<file path="config.mk">
export PLATFORM = ihp-sg13g2
export DESIGN_NAME = fdpe_pipe
export DESIGN_NICKNAME = d
export VERILOG_FILES = /design/src/rtl/fdpe_pipe.sv
export SDC_FILE = /design/constraint.sdc
export NUM_CORES = 1
export LEC_CHECK = 0
export ABC_AREA = 1
export BUFFER_PORTS_ARGS = -buffer_cell sg13g2_buf_2
export CORE_MARGIN = 20
export CORE_UTILIZATION = 45
export CTS_CLUSTER_SIZE = 8
export DETAILED_ROUTE_END_ITERATION = 8
export GPL_TIMING_DRIVEN = 0
export PLACE_DENSITY_LB_ADDON = 0.2
export RECOVER_POWER = 50
export SYNTH_ARGS = -nofsm -noshare
export SYNTH_HDL_FRONTEND = slang
export SYNTH_SLANG_ARGS = --single-unit
</file>
<file path="constraint.sdc">
create_clock -name C -period 0.8 [get_ports C]
set_input_delay 0 -clock C [delete_from_list [all_inputs] [get_ports C]]
set_output_delay 0 -clock C [all_outputs]
set_load 0.005 [all_outputs]
</file>
<file path="src/rtl/fdpe_pipe.sv">
// fdpe_pipe: WIDTH x DEPTH register pipeline that replaces chains of FDPE/FDRE flops.
// Optional occupancy count output OCC is enabled by defining FDPE_PIPE_OCC_EN.
module fdpe_pipe #(
  parameter int               WIDTH     = 8,
  parameter int               DEPTH     = 3,
  parameter logic [WIDTH-1:0] INIT      = {WIDTH{1'b0}},
  parameter logic [WIDTH-1:0] RST_VAL   = {WIDTH{1'b0}},
  parameter int               GATE_DATA = 0
) (
  input  logic             C,
  input  logic             RST_N,
  input  logic             CE,
  input  logic             FLUSH,
  input  logic             VLD_I,
  input  logic [WIDTH-1:0] D,
  input  logic [WIDTH-1:0] SET,
  output logic [WIDTH-1:0] Q,
  output logic             VLD_O,
  output logic             BUSY
`ifdef FDPE_PIPE_OCC_EN
  , output logic [$clog2(DEPTH+1)-1:0] OCC
`endif
);

  if (WIDTH < 1 || WIDTH > 64) begin : g_bad_width
    $error("fdpe_pipe: WIDTH %0d outside 1..64", WIDTH);
  end
  if (DEPTH < 1 || DEPTH > 16) begin : g_bad_depth
    $error("fdpe_pipe: DEPTH %0d outside 1..16", DEPTH);
  end

  // Declaration initialisers model the primitive's power-up value before any reset.
  logic [DEPTH-1:0][WIDTH-1:0] r_s = {DEPTH{INIT}};
  logic [DEPTH-1:0]            r_v = '0;

  always_ff @(posedge C or negedge RST_N) begin
    if (!RST_N) begin
      r_s <= {DEPTH{RST_VAL}};
      r_v <= '0;
    end else begin
      // With gating, a stage only captures when the valid bit travelling with it is set.
      if (CE) begin
        if ((GATE_DATA == 0) || VLD_I) begin
          r_s[0] <= D | SET;
        end
        for (int k = 1; k < DEPTH; k++) begin
          if ((GATE_DATA == 0) || r_v[k-1]) begin
            r_s[k] <= r_s[k-1];
          end
        end
      end
      if (FLUSH) begin
        r_v <= '0;
      end else if (CE) begin
        r_v[0] <= VLD_I;
        for (int k = 1; k < DEPTH; k++) begin
          r_v[k] <= r_v[k-1];
        end
      end
    end
  end

  assign Q     = r_s[DEPTH-1];
  assign VLD_O = r_v[DEPTH-1];
  assign BUSY  = |r_v;

`ifdef FDPE_PIPE_OCC_EN
  localparam int OW = $clog2(DEPTH+1);
  logic [OW-1:0] w_occ;

  always_comb begin
    w_occ = '0;
    for (int k = 0; k < DEPTH; k++) begin
      w_occ = w_occ + OW'(r_v[k]);
    end
  end

  assign OCC = w_occ;
`endif

endmodule

</file>
==> results of run 1 <==
## power by group
part / internal [mW] / switching (mW)
combinational: 0.191 / 0.133
clock: 0.130 / 0.260
sequential: 1.90 / 0.0301
## path summary, 6_finish.rpt
| path | depth (start not counted) | to | slack [ns] | start |
|---|---|---|---|---|
| max | 6 | r_s[9] | 0.06 | CE |
| min | 3 | r_s[1] | 0.01 | D[1] |
| max reg2reg | 2 | r_v[2] | 0.34 | r_v[1] |
| min reg2reg | 2 | r_s[13] | 0.30 | r_s[5] |
| max in group asynchronous | 3 | Q[0] | 0.43 | RST_N |
| min in group asynchronous | 3 | r_s[2] | 0.25 | RST_N |
## metal layers
metal | wire length (um) | vias up | track usage | part of all wire
Metal5 | 0 | - | 0 | 0
Metal4 | 8 | 0 | 0 | 0.0021
Metal3 | 1610 | 4 | 0.0714 | 0.42
Metal2 | 2260 | 408 | 0.124 | 0.58
Metal1 | - | 513 | - | -
## cell type report
| class | instances | area share |
|---|---|---|
| Timing Repair Buffer | 58 | 0.227 |
| Clock buffer | 5 | 0.0159 |
| Sequential cell | 27 | 0.464 |
| Inverter | 9 | 0.0172 |
| Clock inverter | 1 | 0.00191 |
| Multi-Input combinational cell | 67 | 0.191 |
| Buffer | 14 | 0.0822 |
## per-stage QoR
| step | hold WS, ns | worst slack, ns |
|---|---|---|
| floorplan | 0.0970 | 0.399 |
| global placement | 0.182 | 0.251 |
| detailed placement | 0.179 | 0.210 |
| CTS | 0.00219 | 0.0254 |
| global route | 0.000484 | 0.00795 |
| finish | 0.0103 | 0.0593 |
## worst register-to-register path, delay by kind of cell, from the launching register on
kind          cells  stage delay (ns)
flops             1             0.22
simple gates      2             0.13
## cell families (layout without fill, tap and decap cells)
logic type      Yosys count  count (layout)  synth area share
flops                    27              27             0.615
simple gates             43              43             0.152
buf+inv                  23              87             0.132
compound gates           24              24             0.101
## cell usage after synthesis
master           count  area share
sg13g2_or3_1         1      0.0059
sg13g2_buf_1         8       0.027
sg13g2_a21oi_1      16       0.068
sg13g2_nand3_1       3       0.013
sg13g2_buf_16        2       0.042
sg13g2_dfrbpq_1     27        0.62
sg13g2_inv_1         9       0.023
sg13g2_nand2_1      14       0.047
sg13g2_nor2_1       24       0.081
sg13g2_buf_4         1      0.0068
sg13g2_buf_8         3       0.033
sg13g2_o21ai_1       8       0.034
sg13g2_nor2_2        1      0.0051
## what timing repair did
item	in CTS	in global routing
hold buffers	17	2
endpoints found under the setup margin	0	1
hold endpoints to repair	9	2
gates resized for setup	0	1
setup buffers	0	0
## registers in the layout, indices dropped and copies added, names as in the netlist
signal / cells
r_s: 16
r_v: 3
Q: 8
==> results by group, run 1 <==
Power
  – Power Density: 927 nW/um^2
  – Peak supply drop: 6.56 mV
  – Overall power of the completed layout: 2.64 mW
  – Leakage power summed over all cells: 120 nW

CTS
  – Clock latency on the worst-skew pair: 0.20 ns
  – Total CTS buffers: 5
  – Clock tree from TritonCTS: done
  – Clk Tree Root Cell: sg13g2_buf_2
  – H-tree depth: 2
  – CTS sink cnt: 27
  – CTS Buffer Depth: 2
  – Clock transition time at the flip-flop clock pins of the worst setup and hold paths: 0.07 ns

Place
  – Port buffer count: 29
  – Instance area at placement: 2490 um^2
  – Total half-perimeter wirelength after legalization and detailed placement: 2.83 mm
  – DP Cell Count: 156
  – RePlAce Congestion: 0.510

Job
  – Number of max-capacitance violations reported: 0

Cells and area
  – Cell area after layout: 2850 um^2
  – Leading cell types in the layout, fill and taps excluded: sg13g2_buf_2 (35), sg13g2_dfrbpq_1 (27), sg13g2_nor2_1 (24)
  – Diodes inserted: 0
  – Area added between synthesis and finish: 32.5%
  – Final cell count without fillers: 181
  – Utilization after layout: 0.646
  – Layout fillers: 223
  – Area taken by multi-input logic gates: 544 um^2
  – Total Nets Final: 203
  – Most common cell after layout, fill and taps aside: sg13g2_buf_2
  – Proportion of layout cells with a drive suffix above 1: 0.232
  – Seq. cell area: 1320 um^2

Min path
  – Class of the worst hold path: input pin to flop

Floorplanning
  – Area inside the core boundary: 4410 um^2
  – Count of standard-cell rows: 17
  – Die outline area: 11900 um^2
  – Die Y-Extent: 109 um
  – Number of well taps: 0
  – X dimension of the die: 109 um
  – Initial core utilization: 0.487
  – Number of primary I/O pins: 31

Timing
  – Period Utilization, post-route: 0.926
  – Tightest Pin Transition: 0.250 ns
  – Worst setup skew after layout: 0.000564 ns
  – Setup repair after global routing missed its margin: false
  – Post-layout min period: 0.741 ns
  – Final Max Tran Viols: 0
  – Tightest slew margin relative to the limit: 0.900
  – Count of final hold-check violations: 0
  – Final setup vio count: 0
  – Max-fanout violation count: 0
  – Achievable clock frequency: 1350 MHz
  – Total negative slack for setup checks: 0 ns

Yosys
  – Synth Register Bits: 27
  – Warnings from Yosys: 1
  – Synthesized instance count: 117
  – Nets in the synthesized netlist: 138
  – Count of distinct cell types in the synthesized netlist: 13
  – Post-synthesis average cell area: 18.4 um^2
  – Register area share after synthesis: 0.615
  – Area of the mapped netlist: 2150 um^2

Route
  – DRC Markers: 0
  – Mean routed wirelength per cell: 21.5 um
  – Routed via count divided by cell count: 5.11
  – Routed wire length: 3.88 mm
  – Antenna Nets Post-Route: 0
  – Drt initial violations: 29
  – Count of vias placed by the detailed router: 925
  – Initial DRT Pass Iterations: 3

GRT
  – Initial antenna violation count: 0
  – Wire length of the first global-routing pass: 6.12 mm
  – All-Layer GR Usage: 0.0473
  – Maximum number of pins on one net before global-route repair: 9
  – Grt ovf: 0
  – Number of global-route vias before repair: 972

Critical path
  – Ordered cell list for the critical path: buf_16 > dlygate4sd3_1 > buf_8 > buf_1 > nand2_1 > o21ai_1
  – Buffers plus inverters on the worst setup path: 4
  – Cell with the largest stage delay on the worst path: sg13g2_dlygate4sd3_1
  – Setup Crit Path Kind: input pin to flop
  – Worst path required time: 0.88 ns
  – Maximum fanout encountered on the critical timing path: 8
  – Type of origin of the critical path: input pin
  – Slowest cell delay on critical path: 0.38 ns
  – Data arrival time of the worst path: 0.82 ns
  – Endpoint type of the worst setup path: flop
  – Top delay family on crit path: buffers and inverters

Run status
  – Result of the run: finished, final reports clean
Power figures use the tool's default switching activity.
==> run 2, diff against run 1 <==
Settings changed: CORE_MARGIN 20 to 22, PLACE_DENSITY set to 0.77, PLACE_DENSITY_LB_ADDON 0.2 to not set.
==> run 2 against run 1 <==
  * Worst hold slack gained 0.0081 ns
  * Critical path depth is 1 lower
  * Utilization down 4.5 points
  * Count of clock-buffer cells in the layout did not move
  * Non-clock buffer count shrank 3
  * Die area is 7.5% higher
  * Largest cell class unchanged
  * Highest routed layer unchanged
==> results by group, run 2 (synthesized netlist as in run 1, its figures left out) <==
Timing
  – Total negative slack for setup checks: 0 ns
  – Achievable clock frequency: 1290 MHz
  – Post-layout min period: 0.776 ns
  – Worst setup skew after layout: 0.0104 ns
  – Final Max Tran Viols: 0
  – Count of final hold-check violations: 0
  – Setup repair after global routing missed its margin: false
  – Final setup vio count: 0
  – Final critical-path setup slack: 0.0244 ns
  – Tightest Pin Transition: 0.247 ns
  – Max-fanout violation count: 0
  – Period Utilization, post-route: 0.970
  – Tightest slew margin relative to the limit: 0.902

Route
  – Initial DRT Pass Iterations: 4
  – Routed wire length: 4.03 mm
  – DRC Markers: 0
  – Mean routed wirelength per cell: 22.6 um
  – Routed via count divided by cell count: 5.13
  – Drt initial violations: 72
  – Count of vias placed by the detailed router: 914
  – Antenna Nets Post-Route: 0

Critical path
  – Endpoint type of the worst setup path: flop
  – Setup Crit Path Kind: input pin to flop
  – Slowest cell delay on critical path: 0.41 ns
  – Maximum fanout encountered on the critical timing path: 8
  – Type of origin of the critical path: input pin
  – FF-to-FF Start: r_v[1]
  – Data arrival time of the worst path: 0.85 ns
  – Top delay family on crit path: buffers and inverters
  – CP Launch Point: CE
  – Worst path required time: 0.88 ns
  – Cell with the largest stage delay on the worst path: sg13g2_dlygate4sd3_1
  – Ordered cell list for the critical path: buf_16 > dlygate4sd3_1 > buf_8 > buf_1 > o21ai_1
  – Buffers plus inverters on the worst setup path: 4

CTS
  – Total CTS buffers: 5
  – CTS Buffer Depth: 2
  – Clk Tree Root Cell: sg13g2_buf_2
  – Clock latency on the worst-skew pair: 0.20 ns
  – H-tree depth: 2
  – Number of resized instances in the post-cts repair step: 0
  – Setup Buffers After CTS: 0
  – CTS sink cnt: 27
  – Clock transition time at the flip-flop clock pins of the worst setup and hold paths: 0.08 ns
  – CTS Hold Bufs: 16
  – Clock tree from TritonCTS: done

Cells and area
  – Proportion of layout cells with a drive suffix above 1: 0.225
  – Final cell count without fillers: 178
  – Max reg flops: 16
  – Leading cell types in the layout, fill and taps excluded: sg13g2_buf_2 (33), sg13g2_dfrbpq_1 (27), sg13g2_nor2_1 (24)
  – Layout fillers: 250
  – Reg with most FFs: r_s
  – Area added between synthesis and finish: 30.5%
  – Diodes inserted: 0
  – Most common cell after layout, fill and taps aside: sg13g2_buf_2
  – Total Nets Final: 200

GRT
  – Maximum number of pins on one net before global-route repair: 9
  – Metal3 track demand over resource in global routing: 0.0658
  – Global routing usage on Metal4: 0
  – Number of global-route vias before repair: 982
  – Global-route track usage on Metal2: 0.135
  – Initial antenna violation count: 0
  – Wire length of the first global-routing pass: 6.41 mm
  – Grt ovf: 0
  – All-Layer GR Usage: 0.0479
  – Peak-usage layer in the global routing report: Metal2

Power
  – Power Density: 939 nW/um^2
  – Part of the power in combinational logic: 0.120
  – Net Sw Power: 0.425 mW
  – Peak supply drop: 9.51 mV
  – Sequential share of power: 0.732
  – Leakage power summed over all cells: 137 nW
  – Net switching fraction of the power: 0.161
  – Cell-internal power: 2.21 mW
  – Clock power frac: 0.148

Floorplanning
  – Initial core utilization: 0.460
  – Count of standard-cell rows: 18
  – Area inside the core boundary: 4670 um^2
  – Number of primary I/O pins: 31
  – Die Y-Extent: 113 um
  – Number of well taps: 0
  – X dimension of the die: 113 um
  – Die outline area: 12800 um^2

Min path
  – Class of the worst hold path: input pin to flop
  – Launch instance of the worst min-delay path: D[5]

Place
  – DP Cell Count: 155
  – Port buffer count: 29
  – Total half-perimeter wirelength after legalization and detailed placement: 3.03 mm
  – Worst setup slack after placement: 0.0548 ns
  – RePlAce Congestion: 0.492

Run status
  – Result of the run: finished, final reports clean

Job
  – Number of max-capacitance violations reported: 0
## run 2: worst register-to-register path, stage by stage, from the launching register on
cell,delay (ns)
sg13g2_dfrbpq_1,0.23
sg13g2_nand3_1,0.11
sg13g2_nand2_1,0.05
## run 2: per-layer routing
metal   up-vias  share of wire  wire length (um)
Metal1      507              -                 -
Metal2      401           0.59              2370
Metal3        6           0.41              1640
Metal4        0         0.0042                17
Metal5        -              0                 0
## run 2: final timing paths
| path | end | slack, ns | cells past startpoint |
|---|---|---|---|
| worst max register to register | r_v[2] | 0.31 | 2 |
| max in group asynchronous | Q[2] | 0.24 | 3 |
| worst max-delay path | r_s[14] | 0.02 | 5 |
| min in group asynchronous | r_s[4] | 0.16 | 2 |
| worst min register to register | r_s[9] | 0.30 | 2 |
| worst min-delay path | r_s[5] | 0.02 | 3 |
## run 2: through the flow
step / hold slack (ns) / instance area (um^2) / utilization / power [mW]
6_report: 0.0184 / 2810 / 0.601 / 2.63
5_1_grt: 0.00468 / 2810 / 0.601 / 2.73
4_1_cts: 0.000818 / 2790 / 0.598 / 2.65
3_5_place_dp: 0.188 / 2480 / 0.531 / 2.23
3_3_place_gp: 0.180 / 2410 / 0.517 / 2.20
2_1_floorplan: 0.0970 / 2150 / - / 2.10
## run 2: area by class of cell
type / count / area (um^2) / area share
clock buffers: 5 / 45.4 / 0.0162
multi-input cells: 67 / 544 / 0.194
plain buffers: 14 / 234 / 0.0834
flip-flops and latches: 27 / 1320 / 0.472
repair buffers: 55 / 604 / 0.215
clock inverters: 1 / 5.44 / 0.00194
inverters: 9 / 49.0 / 0.0175
## run 2: power groups by stage
| stage | Sequential (mW) | Combinational (mW) | Clock (mW) |
|---|---|---|---|
| after floorplan | 1.95 | 0.144 | 0 |
| after detailed placement | 1.96 | 0.271 | 0 |
| after global routing | 1.93 | 0.353 | 0.449 |
| after global placement | 1.96 | 0.247 | 0 |
| after CTS | 1.93 | 0.319 | 0.400 |
| final | 1.93 | 0.317 | 0.390 |
==> run 3, diff against run 2 <==
Settings changed: ABC_CLOCK_PERIOD_IN_PS set to 800, CORE_UTILIZATION 45 to 50, PLACE_DENSITY 0.77 to 0.84.
==> run 3 against run 2 <==
  * Critical path depth did not move
  * First-iteration DRC count decreased by 26%
  * Critical endpoint is now r_s[12]
  * Via count up 2.7%
  * Count of clock-buffer cells in the layout did not move
  * Non-clock buffer count up 2
  * Utilization up 7.5 points
  * Final area grew 1.0%
  * Total power rose by 0.76%
  * Flip-flop and latch count stayed put
  * Highest routed layer unchanged
  * Clock skew is 0.0034 ns higher
  * Register-to-register slack is essentially flat
  * Combinational power is 2% higher
==> results by group, run 3 (synthesized netlist as in run 1, its figures left out) <==
Place
  – Total half-perimeter wirelength after legalization and detailed placement: 2.92 mm
  – RePlAce Congestion: 0.523
  – Worst setup slack after placement: 0.0461 ns
  – Port buffer count: 29

Floorplanning
  – Area inside the core boundary: 4190 um^2
  – Number of well taps: 0
  – Count of standard-cell rows: 17
  – Die Y-Extent: 110 um
  – X dimension of the die: 110 um
  – Die outline area: 12000 um^2
  – Number of primary I/O pins: 31
  – Initial core utilization: 0.513

CTS
  – Clock transition time at the flip-flop clock pins of the worst setup and hold paths: 0.07 ns
  – CTS Buffer Depth: 2
  – Clk Tree Root Cell: sg13g2_buf_2
  – Clock latency on the worst-skew pair: 0.22 ns
  – H-tree depth: 2
  – Setup Buffers After CTS: 0
  – CTS sink cnt: 27
  – Number of resized instances in the post-cts repair step: 0
  – Total CTS buffers: 5
  – Clock tree from TritonCTS: done

Critical path
  – Worst path required time: 0.88 ns
  – Slowest cell delay on critical path: 0.41 ns
  – CP Launch Point: CE
  – Maximum fanout encountered on the critical timing path: 8
  – Type of origin of the critical path: input pin
  – Ordered cell list for the critical path: buf_16 > dlygate4sd3_1 > buf_8 > buf_1 > o21ai_1
  – Endpoint type of the worst setup path: flop
  – FF-to-FF Start: r_v[1]
  – Internal reg-to-reg setup slack: 0.30 ns
  – Cell with the largest stage delay on the worst path: sg13g2_dlygate4sd3_1
  – Setup Crit Path Kind: input pin to flop
  – Data arrival time of the worst path: 0.84 ns

Timing
  – Count of final hold-check violations: 0
  – Period Utilization, post-route: 0.958
  – Final critical-path setup slack: 0.0337 ns
  – Tightest Pin Transition: 0.244 ns
  – Total negative slack for setup checks: 0 ns
  – Tightest slew margin relative to the limit: 0.903
  – Setup repair after global routing missed its margin: false
  – Post-layout min period: 0.766 ns
  – Worst setup skew after layout: 0.0139 ns
  – Worst slack on hold paths: 0.00744 ns
  – Max-fanout violation count: 0
  – Achievable clock frequency: 1300 MHz
  – Final setup vio count: 0
  – Final Max Tran Viols: 0

Power
  – Net switching fraction of the power: 0.166
  – Power Density: 937 nW/um^2
  – Sequential share of power: 0.726
  – Peak supply drop: 4.18 mV
  – Leakage power summed over all cells: 111 nW
  – Overall power of the completed layout: 2.65 mW
  – Clock power frac: 0.152
  – Cell-internal power: 2.21 mW
  – Net Sw Power: 0.441 mW
  – Part of the power in combinational logic: 0.122

Route
  – Metal2 WL: 2.31 mm
  – Antenna Nets Post-Route: 0
  – DRC Markers: 0
  – Mean routed wirelength per cell: 22.6 um
  – Routed via count divided by cell count: 5.22
  – Drt initial violations: 53
  – Routed wire length: 4.07 mm
  – Detail Route Metal4 WL: 47 um
  – Initial DRT Pass Iterations: 4
  – Count of vias placed by the detailed router: 939
  – Amount of wire on Metal3 after detailed routing: 1.71 mm

GRT
  – Number of global-route vias before repair: 984
  – Grt ovf: 0
  – Maximum number of pins on one net before global-route repair: 9
  – Wire length of the first global-routing pass: 6.64 mm
  – Initial antenna violation count: 0
  – All-Layer GR Usage: 0.0512

Job
  – Number of max-capacitance violations reported: 0

Cells and area
  – Most common cell after layout, fill and taps aside: sg13g2_buf_2
  – Reg with most FFs: r_s
  – Max reg flops: 16
  – Diodes inserted: 0
  – Proportion of layout cells with a drive suffix above 1: 0.217
  – Area added between synthesis and finish: 31.8%
  – Leading cell types in the layout, fill and taps excluded: sg13g2_buf_2 (33), sg13g2_dfrbpq_1 (27), sg13g2_nor2_1 (25)
  – Layout fillers: 186
  – Total Nets Final: 202

Run status
  – Result of the run: finished, final reports clean

Min path
  – Launch instance of the worst min-delay path: D[1]
  – Class of the worst hold path: input pin to flop
run 3: path summary, 6_finish.rpt:
| kind | to | cells after the start |
|---|---|---|
| setup / recovery | r_s[12] | 5 |
| hold / removal | r_s[1] | 3 |
| setup reg to reg | r_v[2] | 2 |
| hold reg to reg | Q[7] | 2 |
| max in group asynchronous | Q[1] | 3 |
| min in group asynchronous | r_s[14] | 2 |
run 3: worst max-delay path: cells and delay by family:
| family | cells | cell delay, ns |
|---|---|---|
| buffers and inverters | 4 | 0.70 |
| AOI/OAI and AO/OA | 1 | 0.13 |
run 3: metrics by stage:
| stage | instance area (um^2) | utilization | std cells |
|---|---|---|---|
| after floorplan | 2150 | - | 117 |
| after global placement | 2410 | 0.575 | 146 |
| after detailed placement | 2480 | 0.591 | 155 |
| after CTS | 2840 | 0.677 | 180 |
| after global routing | 2830 | 0.676 | 180 |
| final | 2830 | 0.676 | 180 |
run 3: power by group through the flow:
stage / Clock [mW] / Combinational, mW / Sequential [mW]
5_1_grt: 0.451 / 0.359 / 1.93
2_1_floorplan: 0 / 0.144 / 1.95
3_3_place_gp: 0 / 0.247 / 1.96
3_5_place_dp: 0 / 0.269 / 1.96
6_report: 0.403 / 0.323 / 1.93
4_1_cts: 0.403 / 0.325 / 1.93
run 3: routing by layer:
layer   GRT usage  up-vias  part of all wire
Metal2      0.135      415              0.57
Metal5          0        -                 0
Metal3     0.0773       13              0.42
Metal4          0        0             0.012
Metal1          -      511                 -
run 3: final cells by class:
cell class                      instances  area (um^2)  area share
Buffer                                 14          234      0.0826
Multi-Input combinational cell         67          541       0.191
Inverter                                9         49.0      0.0173
Clock buffer                            5         45.4      0.0160
Sequential cell                        27         1320       0.467
Clock inverter                          1         5.44     0.00192
Timing Repair Buffer                   57          637       0.225
run 3: timing repair:
action,in CTS,in global routing
hold buffers,19,0
endpoints found under the setup margin,0,0
endpoints found under the hold margin,11,0
